### src/rtl/hdmi_link_ctrl.sv
// -----------------------------------------------------------------------------
// hdmi_link_ctrl
//
// Brings up an HDMI transmit link. It waits for a stable clock-generator lock,
// holds the serializer in reset for a fixed time, writes five video-timing
// words to the transmitter core over a valid/ready handshake, and then enables
// pixel streaming. Lock loss or a restart request sends it back to the start.
//
// Optional feature (macro HDMI_LINK_CTRL_TIMEOUT_EN):
//   When defined, a stalled config handshake that lasts CFG_TIMEOUT cycles
//   moves the controller to FAULT and sets the sticky o_err flag. When the
//   macro is undefined, CFG waits indefinitely and o_err is constant 0.
//
// Parameters:
//   LOCK_STABLE  consecutive i_locked-high cycles needed to qualify lock
//   RST_CYCLES   cycles o_serdes_rst is held once lock qualifies
//   H_ACTIVE, H_TOTAL, V_ACTIVE, V_TOTAL  video timing values written in CFG
//   CFG_TIMEOUT  maximum handshake stall (timeout build only)
//
// Ports:
//   clk           in   pixel clock, the only clock
//   rstn          in   asynchronous active-low reset
//   i_locked      in   clock-generator locked status (synchronous to clk)
//   i_restart     in   single-cycle restart request
//   i_cfg_ready   in   transmitter core accepts the current config word
//   o_cfg_valid   out  config word valid
//   o_cfg_data    out  config word: [31:24] address, [23:0] value
//   o_serdes_rst  out  serializer reset, active-high
//   o_rgb_en      out  pixel data enable into the transmitter core
//   o_link_up     out  link configured and streaming
//   o_err         out  sticky configuration-timeout flag
// -----------------------------------------------------------------------------
module hdmi_link_ctrl #(
  parameter int LOCK_STABLE = 16,
  parameter int RST_CYCLES  = 8,
  parameter int H_ACTIVE    = 640,
  parameter int H_TOTAL     = 800,
  parameter int V_ACTIVE    = 480,
  parameter int V_TOTAL     = 525,
  parameter int CFG_TIMEOUT = 1024
) (
  input  logic        clk,
  input  logic        rstn,
  input  logic        i_locked,
  input  logic        i_restart,
  input  logic        i_cfg_ready,
  output logic        o_cfg_valid,
  output logic [31:0] o_cfg_data,
  output logic        o_serdes_rst,
  output logic        o_rgb_en,
  output logic        o_link_up,
  output logic        o_err
);

  typedef enum logic [2:0] {
    WAIT_LOCK,
    SERDES_RST,
    CFG,
    STREAM,
    FAULT
  } state_t;

  localparam int LCW = $clog2(LOCK_STABLE + 1);
  localparam int RCW = $clog2(RST_CYCLES + 1);
  localparam logic [2:0] LAST_WORD = 3'd4;

  state_t           state;
  logic [LCW-1:0]   lock_cnt;
  logic [RCW-1:0]   rst_cnt;
  logic [2:0]       word_idx;
  logic             lock_lost;
  logic             restart_req;
  logic             abort;

`ifdef HDMI_LINK_CTRL_TIMEOUT_EN
  localparam int TCW = $clog2(CFG_TIMEOUT + 1);
  logic [TCW-1:0]   to_cnt;
  logic             err_q;
`endif

  // Config word table; timing values are zero-extended into the 24-bit field.
  function automatic logic [31:0] cfg_word(input logic [2:0] idx);
    case (idx)
      3'd0:    cfg_word = {8'h00, 24'(H_ACTIVE)};
      3'd1:    cfg_word = {8'h01, 24'(H_TOTAL)};
      3'd2:    cfg_word = {8'h02, 24'(V_ACTIVE)};
      3'd3:    cfg_word = {8'h03, 24'(V_TOTAL)};
      default: cfg_word = {8'h04, 24'h1};
    endcase
  endfunction

  // Lock loss is honoured everywhere except WAIT_LOCK (already there) and
  // FAULT (which only restart or reset may leave). Restart is ignored until
  // the link has started configuring. Both lead to the same WAIT_LOCK entry.
  // NOTE: every signal assigned in always_comb gets a default first so no
  // path can leave it unassigned and infer a latch.
  always_comb begin
    lock_lost   = 1'b0;
    restart_req = 1'b0;
    if (!i_locked && (state == SERDES_RST || state == CFG || state == STREAM))
      lock_lost = 1'b1;
    if (i_restart && (state == CFG || state == STREAM || state == FAULT))
      restart_req = 1'b1;
    abort = lock_lost || restart_req;
  end

  // NOTE: all state and outputs update with non-blocking assignments so every
  // register samples the pre-edge values, independent of statement order.
  always_ff @(posedge clk or negedge rstn) begin
    if (!rstn) begin
      state        <= WAIT_LOCK;
      lock_cnt     <= '0;
      rst_cnt      <= '0;
      word_idx     <= '0;
      o_cfg_valid  <= 1'b0;
      o_cfg_data   <= '0;
      o_serdes_rst <= 1'b1;
      o_rgb_en     <= 1'b0;
      o_link_up    <= 1'b0;
`ifdef HDMI_LINK_CTRL_TIMEOUT_EN
      to_cnt       <= '0;
      err_q        <= 1'b0;
`endif
    end else if (abort) begin
      // Abandon any pending word and restart sequencing from scratch.
      state        <= WAIT_LOCK;
      lock_cnt     <= '0;
      rst_cnt      <= '0;
      word_idx     <= '0;
      o_cfg_valid  <= 1'b0;
      o_cfg_data   <= '0;
      o_serdes_rst <= 1'b1;
      o_rgb_en     <= 1'b0;
      o_link_up    <= 1'b0;
`ifdef HDMI_LINK_CTRL_TIMEOUT_EN
      to_cnt       <= '0;
      err_q        <= 1'b0;
`endif
    end else begin
      case (state)
        WAIT_LOCK: begin
          if (!i_locked) begin
            lock_cnt <= '0;
          end else if (lock_cnt == LCW'(LOCK_STABLE - 1)) begin
            // This edge brings the count to LOCK_STABLE: lock qualifies.
            lock_cnt <= '0;
            rst_cnt  <= '0;
            state    <= SERDES_RST;
          end else begin
            lock_cnt <= lock_cnt + LCW'(1);
          end
        end

        SERDES_RST: begin
          if (rst_cnt == RCW'(RST_CYCLES - 1)) begin
            rst_cnt      <= '0;
            word_idx     <= '0;
            o_serdes_rst <= 1'b0;
            state        <= CFG;
          end else begin
            rst_cnt <= rst_cnt + RCW'(1);
          end
        end

        CFG: begin
          if (!o_cfg_valid) begin
            // First CFG cycle: present word 0.
            o_cfg_valid <= 1'b1;
            o_cfg_data  <= cfg_word(3'd0);
          end else if (i_cfg_ready) begin
`ifdef HDMI_LINK_CTRL_TIMEOUT_EN
            to_cnt <= '0;
`endif
            if (word_idx == LAST_WORD) begin
              o_cfg_valid <= 1'b0;
              o_cfg_data  <= '0;
              word_idx    <= '0;
              o_rgb_en    <= 1'b1;
              o_link_up   <= 1'b1;
              state       <= STREAM;
            end else begin
              // Next word follows back-to-back; valid stays high.
              word_idx   <= word_idx + 3'd1;
              o_cfg_data <= cfg_word(word_idx + 3'd1);
            end
          end
`ifdef HDMI_LINK_CTRL_TIMEOUT_EN
          else if (to_cnt == TCW'(CFG_TIMEOUT - 1)) begin
            // CFG_TIMEOUT consecutive stalled cycles: give up.
            to_cnt       <= '0;
            o_cfg_valid  <= 1'b0;
            o_cfg_data   <= '0;
            word_idx     <= '0;
            o_serdes_rst <= 1'b1;
            err_q        <= 1'b1;
            state        <= FAULT;
          end else begin
            to_cnt <= to_cnt + TCW'(1);
          end
`endif
        end

        STREAM: begin
          // Held until lock loss or restart, both handled by the abort path.
        end

        FAULT: begin
          // Left only through restart (abort path) or reset.
        end

        default: begin
          state <= WAIT_LOCK;
        end
      endcase
    end
  end

`ifdef HDMI_LINK_CTRL_TIMEOUT_EN
  assign o_err = err_q;
`else
  // Without the timeout feature FAULT is unreachable and the flag is tied off.
  logic unused_cfg_timeout;
  assign unused_cfg_timeout = ^CFG_TIMEOUT;
  assign o_err = 1'b0;
`endif

endmodule
### config.mk
export PLATFORM = ihp-sg13g2
export DESIGN_NAME = hdmi_link_ctrl
export DESIGN_NICKNAME = d
export VERILOG_FILES = /design/src/rtl/hdmi_link_ctrl.sv
export SDC_FILE = /design/constraint.sdc
export NUM_CORES = 1
export LEC_CHECK = 0
export BUFFER_PORTS_ARGS = -buffer_cell sg13g2_buf_2
export CAP_MARGIN = 20
export CORE_MARGIN = 20
export CORE_UTILIZATION = 54
export DETAILED_ROUTE_END_ITERATION = 7
export PLACE_DENSITY_LB_ADDON = 0.12
export SYNTH_ARGS = -nofsm -noshare
export SYNTH_HDL_FRONTEND = slang
export SYNTH_SLANG_ARGS = --single-unit
export TNS_END_PERCENT = 30
### constraint.sdc
create_clock -name clk -period 1.2 [get_ports clk]
set_input_delay 0.12 -clock clk [delete_from_list [all_inputs] [get_ports clk]]
set_output_delay 0.12 -clock clk [all_outputs]
set_load 0.005 [all_outputs]
# Word level (Yosys, flattened, before mapping)
# Index checks and enable logic that the tools add are counted.
# totals
regBits	50
latchBits	0
ram_bits	0
romBits	0
in_bits	5
out_inout_bits	37
wordCells	99
n_memories	0
# op_classes
add_sub_neg	3
multipliers	0
div	0
magnitude_cmp	0
n_eq_ne	18
shift	0
muxes	44
bitwise_logic	0
n_reduce_logical	26
# op_table
operator	count
2-to-1 mux 32 bit	4
case mux 27 bit (4 select lines)	1
2-to-1 mux 3 bit	12
2-to-1 mux 27 bit	1
2-to-1 mux 5 bit	4
2-to-1 mux 4 bit	4
2-to-1 mux 1 bit	15
nonzero test 2 bit	7
== test 3 x 2 -> 1 bit, second input constant	4
inequality test 3 bit, second input constant	4
case mux 3 bit (4 select lines)	1
inequality test 3 x 2 -> 1 bit, second input constant	3
case mux 4 bit (2 select lines)	1
AND reduction 4 bit	2
AND reduction 7 bit	1
== test 3 x 1 -> 1 bit, second input constant	2
== test 3 bit, second input constant	2
logical NOT 3 bit	2
case mux 3 bit (2 select lines)	1
nonzero test 3 bit	2
adder 5 x 1 -> 5 bit, second input constant	1
== test 5 x 4 -> 1 bit, second input constant	1
logical OR 1 bit	5
adder 4 x 1 -> 4 bit, second input constant	1
8 further kinds	10

# Longest topological paths before layout
# Gate-level depths: netlist of the first run.
# depth
depth_word	8
depth_mapped	8
depth_no_buf	5

# Worst setup path before layout of the first run
# OpenSTA, ideal clock, no wires.
# synth_path
path_type	register to register
startpoint	register rst_cnt[0]
endpoint	register word_idx[2]
setup_time_ns	0.119
t_arrival_ns	0.869
required_ns	1.081
slack_ns	0.212
path_stages_with_launch	6
n_path_buf	0
synth_period_minus_slack_ns	0.988
path_cell_list	dfrbpq_1 -> nand3_1 -> o21ai_1 -> nand4_1 -> mux2_1 -> or2_1
# synth_via
elab_chain_len	3
# synth_lines
item	line	rtl
from (decl)	69	logic [RCW-1:0] rst_cnt;
from (signal assigned)	161	rst_cnt <= rst_cnt + RCW'(1);
== test 4 x 3 -> 1 bit	155	if (rst_cnt == RCW'(RST_CYCLES - 1)) begin
inequality test 3 x 2 -> 1 bit (no line)	--	
AND reduction 4 bit (no line)	--	
to (signal assigned)	183	word_idx <= word_idx + 3'd1;
to (decl)	70	logic [2:0] word_idx;
# Every way passes these cells.
# A chain may end at the register's enable or synchronous reset.

# Final worst setup path of the first run
# layout_path
startpoint	register o_cfg_valid
endpoint	register state[0]
# layout_via
elab_chain_len	2
# layout_lines
item	line	rtl
from (decl)	47	output logic o_cfg_valid,
from (signal assigned)	115	o_cfg_valid <= 1'b0;
from (signal assigned)	130	o_cfg_valid <= 1'b0;
from (signal assigned)	168	o_cfg_valid <= 1'b1;
inequality test 3 bit (no line)	--	
AND reduction 7 bit (no line)	--	
to (signal assigned)	111	state <= WAIT_LOCK;
to (signal assigned)	126	state <= WAIT_LOCK;
to (signal assigned)	148	state <= SERDES_RST;
to (decl)	67	state_t state;
# Every way passes these cells.

==> results.yml, run 1 <==
status:
  outcome: "finished clean"
sta:
  tightest_slew_ns: 0.264
  fmax_ghz: 0.889
  hold_slack_ns: 0.155
  max-slew-margin-rel_pct: 89.5
  tns_ns: 0
  period_needed_ns: 1.12
  drv_fanout: 0
  final-setup-viol-count: 0
  fin_ws_ns: 0.0753
  skew_ns: 0.00705
  timing.final.crit_share_pct: 93.7
  timing.final.max_slew_violations: 0
  finalHoldViolations: 0
  rsz0062_at_grt: "false"
clocking:
  insertion_delay_ns: 0.20
  cts_tree: "built"
  cts_buffer_depth: 2
  ctsRootBufferMaster: "buf_4"
  cts_hold_buf: 0
  cts_num_sinks: 26
  cts_setup_buffers: 0
  ctsHtreeMaxLevel: 2
  cts_buffers: 5
  cts_resized: 0
  cts.clk_slew.worst_paths_ns: 0.05
global_routing:
  grt_max_degree: 9
  grt_pass1_vias: 1256
  antenna_found_initial: 0
  grt-ovfl-total: 0
  grtUsageTotal_pct: 5.81
  grt_pass1_wl_mm: 7.84
drt:
  drt-total-wl_mm: 4.90
  topRoutingLayerUsed: "Metal4"
  drc: 0
  antenna_left: 0
  drt_iter0_markers: 93
  via_per_inst: 5.62
  firstDrtPassIters: 4
  dr_wl_metal3_mm: 2.30
  metal2Wirelength_mm: 2.44
  post_drt_wl_per_cell_um: 22.3
  vias: 1236
  dr_wl_metal4_um: 159
placed_design:
  numPortBuffers: 19
  dp.cells: 213
  post-place-ws_ns: 0.0861
  dpl-instance-area_um2: 2920
  place_hpwl_mm: 3.99
  gp_congestion: 0.602
critical_path:
  worstSetupPathType: "flip-flop to flip-flop"
  cp.required_ns: 1.29
  worstPathMaxFanout: 6
  cp-end-kind: "flip-flop"
  start_kind: "flip-flop"
  worstPathArrival_ns: 1.21
yosys:
  yosys_register_bits: 26
  synth_warnings: 1
  seq_area_frac_synth_pct: 46.3
  synthesis.area_um2: 2750
  yosysTopAreaCell: "dfrbpq_1"
  avgSynthCellArea_um2: 14.6
  synth_top_area_share_pct: 46.3
  synth.lib_cells_used.distinct: 26
  synth.area.top_cells: "dfrbpq_1 (46%), o21ai_1 (7.6%), buf_1 (7.1%)"
  syn_inst: 188
floorplanning:
  start_util_pct: 56.9
  die_area_um2: 12400
  design.core.area_um2: 4830
  die_width_um: 111
  ios: 42
  fp.dieH_um: 111
  row_count: 18
  tapCellCount: 0
pwr:
  leakage_nw: 126
  report.power.total_mw: 1.58
  ir_worst_vdd_mv: 5.72
  powerDensity_nw_per_um2: 525
layout:
  final_cell_area_um2: 3000
  final_nets: 225
  instances_no_fill: 220
  area_growth_syn_to_layout_pct: 9.17
  fin_util_pct: 62.1
  diodes: 0
  drive_gt1_share_pct: 11.4
flow_run:
  maxCapViolCount: 0
hold_path:
  hp-class: "input port to asynchronous set/reset pin"
[cell usage after synthesis]
library cell / n
nor2b_1: 9
tielo: 1
or2_1: 4
dfrbpq_1: 26
nand3_1: 11
buf_4: 1
mux2_1: 3
xnor2_1: 4
nand4_1: 2
a21oi_1: 8
buf_8: 2
nand3b_1: 1
buf_2: 4
a21o_1: 4
buf_1: 27
nor2_1: 9
a22oi_1: 4
or2_2: 1
nor3_1: 5
xor2_1: 2
nand2b_1: 9
o21ai_1: 23
nand2_1: 22
and3_1: 1
and2_1: 1
inv_1: 4
[flip-flops by register name, summed over array words and instances, names as in the netlist]
name,count
o_serdes_rst,1
o_cfg_data,9
o_cfg_valid,1
word_idx,3
rst_cnt,4
state,2
o_link_up,1
lock_cnt,5
[placed cells by master (no fill, tap or decap), types with 6 or more instances in the layout]
master / n
dfrbpq_1: 26
o21ai_1: 23
nand2_1: 22
tielo: 22
buf_2: 19
buf_1: 19
nand3_1: 11
nand2b_1: 9
nor2_1: 9
nor2b_1: 9
a21oi_1: 8
inv_1: 6
[critical path, stage by stage (launching register included)]
cell	delay, ns
dfrbpq_1	0.24
nand2_1	0.12
nor3_1	0.24
nand2b_1	0.13
a21oi_1	0.11
mux2_1	0.16
[final cells by class]
type	instances	area, µm²
clock inverters	2	10.9
multi-input cells	123	1150
inverters	4	21.8
repair buffers	38	310
clock buffers	5	72.6
tie cells	22	160
fillers	263	1830
flip-flops and latches	26	1270
[worst paths after layout]
kind / endpoint / depth (start not counted) / slack (ns) / from
setup / recovery: state[0] / 5 / 0.08 / o_cfg_valid
hold / removal: lock_cnt[3] / 1 / 0.16 / rstn
setup reg to reg: state[0] / 5 / 0.08 / o_cfg_valid
hold reg to reg: lock_cnt[4] / 2 / 0.28 / lock_cnt[4]
max in group asynchronous: o_cfg_data[8] / 2 / 0.74 / rstn
min in group clk: state[1] / 4 / 0.19 / i_restart
[report_power, final]
| group | switching (mW) | internal, mW |
|---|---|---|
| combinational | 0.0365 | 0.0166 |
| sequential | 0.00479 | 1.18 |
| clock | 0.184 | 0.159 |
| total | 0.225 | 1.35 |
[logic make-up after synthesis]
group	share of synthesized area, %
AND/OR/NAND/NOR	23.2
AO/OA/AOI/OAI	13.6
buffers and inverters	11.5
flip-flops	46.3
XOR/XNOR	3.17
multiplexers	1.98
other	0.264
[metal layers]
| layer | vias to the layer above | track usage [%] |
|---|---|---|
| Metal1 | 666 | - |
| Metal5 | - | 0 |
| Metal2 | 538 | 14.4 |
| Metal4 | 0 | 0.197 |
| Metal3 | 32 | 9.32 |
(Power assumes the default switching activity.)
==> run 2, diff against run 1 <==
--- a/config.mk
+++ b/config.mk
@@ -10,7 +10,7 @@
 export CORE_MARGIN = 20
 export CORE_UTILIZATION = 54
 export DETAILED_ROUTE_END_ITERATION = 7
-export PLACE_DENSITY_LB_ADDON = 0.12
+export PLACE_DENSITY = 0.81
 export SYNTH_ARGS = -nofsm -noshare
 export SYNTH_HDL_FRONTEND = slang
 export SYNTH_SLANG_ARGS = --single-unit
==> results.yml, run 2 (synthesized netlist as in run 1, its figures left out) <==
layout:
  multi_input_area_um2: 1150
  largest_reg_flops: 9
  area_growth_syn_to_layout_pct: 10.3
  diodes: 0
  final_cell_mix: "dfrbpq_1 (25), o21ai_1 (23), nand2_1 (22), tielo (22), buf_1 (21)"
  instances_no_fill: 223
  final_nets: 228
  layout_commonest_cell: "dfrbpq_1"
  n_fill_cell: 257
  seq_area_um2: 1280
  drive_gt1_share_pct: 12.1
  top_register: "o_cfg_data"
  reg.largest.list: "o_cfg_data: 9 flops, lock_cnt: 5 flops, rst_cnt: 4 flops"
sta:
  fmax_ghz: 0.901
  hold_slack_ns: 0.171
  drv_fanout: 0
  finalHoldViolations: 0
  skew_ns: 0.00518
  period_needed_ns: 1.11
  final-setup-viol-count: 0
  tightest_slew_ns: 0.245
  timing.final.max_slew_violations: 0
  tns_ns: 0
  timing.final.crit_share_pct: 92.5
  rsz0062_at_grt: "false"
  max-slew-margin-rel_pct: 90.2
clocking:
  cts.clk_slew.worst_paths_ns: 0.05
  ctsRootBufferMaster: "buf_4"
  cts_hold_buf: 0
  insertion_delay_ns: 0.19
  cts_buffer_depth: 2
  ctsHtreeMaxLevel: 2
  cts_tree: "built"
  cts_buffers: 5
  cts_num_sinks: 26
floorplanning:
  die_width_um: 111
  start_util_pct: 56.9
  tapCellCount: 0
  fp.dieH_um: 111
  row_count: 18
  die_area_um2: 12400
  design.core.area_um2: 4830
  ios: 42
critical_path:
  regToRegSetupSlack_ns: 0.09
  worstPathMaxFanout: 5
  reg2reg_depth: 5
  cp-end-kind: "flip-flop"
  worstPathArrival_ns: 1.18
  worstSetupPathType: "flip-flop to flip-flop"
  cp.required_ns: 1.27
  start_kind: "flip-flop"
pwr:
  ir_worst_vdd_mv: 4.83
  powerDensity_nw_per_um2: 519
  report.power.total_mw: 1.57
  power_switching_mw: 0.224
  pwr-share-seq_pct: 75.0
  sw_frac_of_total_pct: 14.2
  p_int_mw: 1.35
  clkPwrFrac_pct: 21.6
  leakage_nw: 123
  comb_power_share_pct: 3.4
placed_design:
  gp_congestion: 0.583
  place_hpwl_mm: 4.01
  dp.cells: 214
  numPortBuffers: 19
drt:
  via_per_inst: 5.72
  firstDrtPassIters: 4
  post_drt_wl_per_cell_um: 22.0
  vias: 1275
  drt-total-wl_mm: 4.90
  drc: 0
  antenna_left: 0
  drt_iter0_markers: 93
global_routing:
  grt-ovfl-total: 0
  grtUsageTotal_pct: 5.75
  grt_pass1_vias: 1289
  grt_pass1_wl_mm: 7.90
  grt_max_degree: 9
  antenna_found_initial: 0
flow_run:
  maxCapViolCount: 0
hold_path:
  hp-class: "input port to asynchronous set/reset pin"
status:
  outcome: "finished clean"
[run 2: path summary, 6_finish.rpt]
| check | start | to |
|---|---|---|
| setup / recovery | lock_cnt[0] | rst_cnt[2] |
| max in group asynchronous | rstn | o_cfg_data[0] |
| min in group clk | i_locked | rst_cnt[1] |
| hold / removal | rstn | word_idx[0] |
| setup reg to reg | lock_cnt[0] | rst_cnt[2] |
| hold reg to reg | lock_cnt[4] | lock_cnt[4] |
[run 2: per-layer routing]
metal,share of wire [%],vias up,wire [µm],global-route usage [%]
Metal3,47,38,2310,9.23
Metal5,0,-,0,0
Metal2,49,565,2380,14.0
Metal1,-,672,-,-
Metal4,4.1,0,201,0.432
[run 2: timing repair]
| item | in CTS | in global routing |
|---|---|---|
| setup buffers | 0 | 2 |
| endpoints found under the setup margin | 0 | 1 |
| endpoints found under the hold margin | 0 | 0 |
| resized for setup | 0 | 1 |
[run 2: per-stage QoR]
step	setup slack (ns)	utilization (%)	cell area [µm²]
detailed placement	0.0862	60.7	2930
global placement	0.146	60.7	2930
floorplan	0.212	-	2900
global route	0.00377	62.8	3030
finish	0.0902	62.8	3030
CTS	0.0753	62.4	3020
[run 2: worst max-delay path: stages (launching register included)]
cell and delay, ns:
dfrbpq_1 0.23, nand3_1 0.14, nor3_1 0.22, o21ai_1 0.19, o21ai_1 0.15, o21ai_1 0.07
[run 2: layout make-up]
cell class / count / area share [%]
clock buffer: 5 / 2.39
inverter: 4 / 0.718
multi-input combinational: 123 / 38.0
tie: 22 / 5.26
timing repair buffer: 41 / 11.2
sequential: 26 / 42.0
clock inverter: 2 / 0.359
[run 2: power groups by stage]
stage | Combinational, mW | Clock [mW] | Sequential [mW]
3_3_place_gp | 0.0464 | 0 | 1.20
6_report | 0.0531 | 0.340 | 1.18
3_5_place_dp | 0.0485 | 0 | 1.20
5_1_grt | 0.0617 | 0.376 | 1.18
2_1_floorplan | 0.0411 | 0 | 1.20
4_1_cts | 0.0488 | 0.348 | 1.18
==> run 3, diff against run 2 <==
--- a/config.mk
+++ b/config.mk
@@ -11,6 +11,7 @@
 export CORE_UTILIZATION = 54
 export DETAILED_ROUTE_END_ITERATION = 7
 export PLACE_DENSITY = 0.81
+export REMOVE_ABC_BUFFERS = 1
 export SYNTH_ARGS = -nofsm -noshare
 export SYNTH_HDL_FRONTEND = slang
 export SYNTH_SLANG_ARGS = --single-unit
==> results.yml, run 3 (synthesized netlist as in run 1, its figures left out) <==
status:
  outcome: "finished clean"
sta:
  fmax_ghz: 0.864
  finalHoldViolations: 0
  max-slew-margin-rel_pct: 89.9
  final-setup-viol-count: 0
  tightest_slew_ns: 0.253
  timing.final.crit_share_pct: 96.4
  rsz0062_at_grt: "true"
  period_needed_ns: 1.16
  tns_ns: 0
  timing.final.max_slew_violations: 0
  drv_fanout: 0
  skew_ns: 0.00511
critical_path:
  cp.required_ns: 1.29
  critPathSlowestCell: "dfrbpq_1"
  worstPathCellList: "nand3_1 -> o21ai_1 -> nand4_1 -> mux2_1 -> or2_1"
  worstSetupPathType: "flip-flop to flip-flop"
  worstPathArrival_ns: 1.24
  cp-end-kind: "flip-flop"
  worstPathMaxFanout: 6
  regToRegSetupSlack_ns: 0.04
  start_kind: "flip-flop"
  worst_path_largest_cell_delay_ns: 0.24
clocking:
  cts.clk_slew.worst_paths_ns: 0.05
  ctsHtreeMaxLevel: 2
  ctsRootBufferMaster: "buf_4"
  cts_buffers: 5
  cts_num_sinks: 26
  cts_buffer_depth: 2
  cts_tree: "built"
  cts_hold_buf: 0
  insertion_delay_ns: 0.20
layout:
  fin_util_pct: 62.5
  layout_commonest_cell: "dfrbpq_1"
  area_growth_syn_to_layout_pct: 9.89
  drive_gt1_share_pct: 12.2
  seq_area_um2: 1270
  multi_input_area_um2: 1160
  reg.largest.list: "o_cfg_data: 9 flops, lock_cnt: 5 flops, rst_cnt: 4 flops"
  n_fill_cell: 260
  final_cell_mix: "dfrbpq_1 (26), o21ai_1 (23), tielo (22), nand2_1 (21)"
  top_register: "o_cfg_data"
  final_nets: 227
  instances_no_fill: 222
  diodes: 0
  largest_reg_flops: 9
pwr:
  clkPwrFrac_pct: 21.6
  power_switching_mw: 0.228
  comb_power_share_pct: 3.6
  pwr-share-seq_pct: 74.8
  leakage_nw: 125
  powerDensity_nw_per_um2: 523
  sw_frac_of_total_pct: 14.4
  p_int_mw: 1.35
  ir_worst_vdd_mv: 4.10
drt:
  post_drt_wl_per_cell_um: 23.0
  dr_wl_metal3_mm: 2.34
  metal2Wirelength_mm: 2.51
  antenna_left: 0
  drt-total-wl_mm: 5.11
  via_per_inst: 5.74
  dr_wl_metal4_um: 263
  drc: 0
  firstDrtPassIters: 4
  vias: 1274
  drt_iter0_markers: 106
floorplanning:
  die_width_um: 111
  design.core.area_um2: 4830
  die_area_um2: 12400
  ios: 42
  tapCellCount: 0
  row_count: 18
  fp.dieH_um: 111
  start_util_pct: 56.9
flow_run:
  maxCapViolCount: 0
hold_path:
  hp-class: "input port to asynchronous set/reset pin"
global_routing:
  grtUsageTotal_pct: 5.98
  grt_pass1_wl_mm: 8.05
  grt_pass1_vias: 1302
  antenna_found_initial: 0
  grt_max_degree: 9
  grt-ovfl-total: 0
placed_design:
  dp.cells: 215
  gp_congestion: 0.597
  place_hpwl_mm: 4.19
  numPortBuffers: 19
-- run 3: cell type report --
type	instances	area share [%]
Inverter	4	0.720
Timing Repair Buffer	40	10.8
Sequential cell	26	42.1
Multi-Input combinational cell	123	38.3
Clock inverter	2	0.360
Clock buffer	5	2.40
Tie cell	22	5.28
-- run 3: timing repair --
item / 4_1_cts / 5_1_grt
setup buffers: 0 / 0
endpoints found under the setup margin: 0 / 2
resized for setup: 0 / 2
-- run 3: final timing paths --
kind | start | end | cells past startpoint
max in group asynchronous | rstn | o_cfg_data[9] | 2
max | rst_cnt[0] | word_idx[2] | 5
min | rstn | state[1] | 1
min reg2reg | lock_cnt[4] | lock_cnt[4] | 2
max reg2reg | rst_cnt[0] | word_idx[2] | 5
min in group clk | i_locked | lock_cnt[0] | 3
-- run 3: critical path, delay by kind of cell (launching register included) --
kind / cells / cell delay [ns]
compound gates: 1 / 0.13
flops: 1 / 0.24
mux: 1 / 0.18
simple gates: 3 / 0.49
-- run 3: layer usage --
metal | track usage [%] | share of wire, % | up-vias
Metal1 | - | - | 670
Metal2 | 14.9 | 49 | 544
Metal3 | 9.52 | 46 | 60
Metal4 | 0.197 | 5.1 | 0
Metal5 | 0 | 0 | -
-- run 3: through the flow --
stage / hold slack [ns] / total power [mW] / setup WS, ns / instance area [µm²]
floorplan: 0.217 / 1.22 / 0.0580 / 2610
global placement: 0.260 / 1.25 / 0.0873 / 2930
detailed placement: 0.262 / 1.25 / 0.0477 / 2930
CTS: 0.160 / 1.59 / 0.0291 / 3020
global route: 0.161 / 1.63 / -0.0200 / 3020
finish: 0.153 / 1.58 / 0.0428 / 3020
-- run 3: power by group through the flow --
stage	Clock (mW)	Sequential, mW	Combinational [mW]
after CTS	0.353	1.18	0.0520
after detailed placement	0	1.20	0.0513
final	0.341	1.18	0.0568
after global placement	0	1.20	0.0488
after global routing	0.382	1.18	0.0651
after floorplan	0	1.20	0.0226
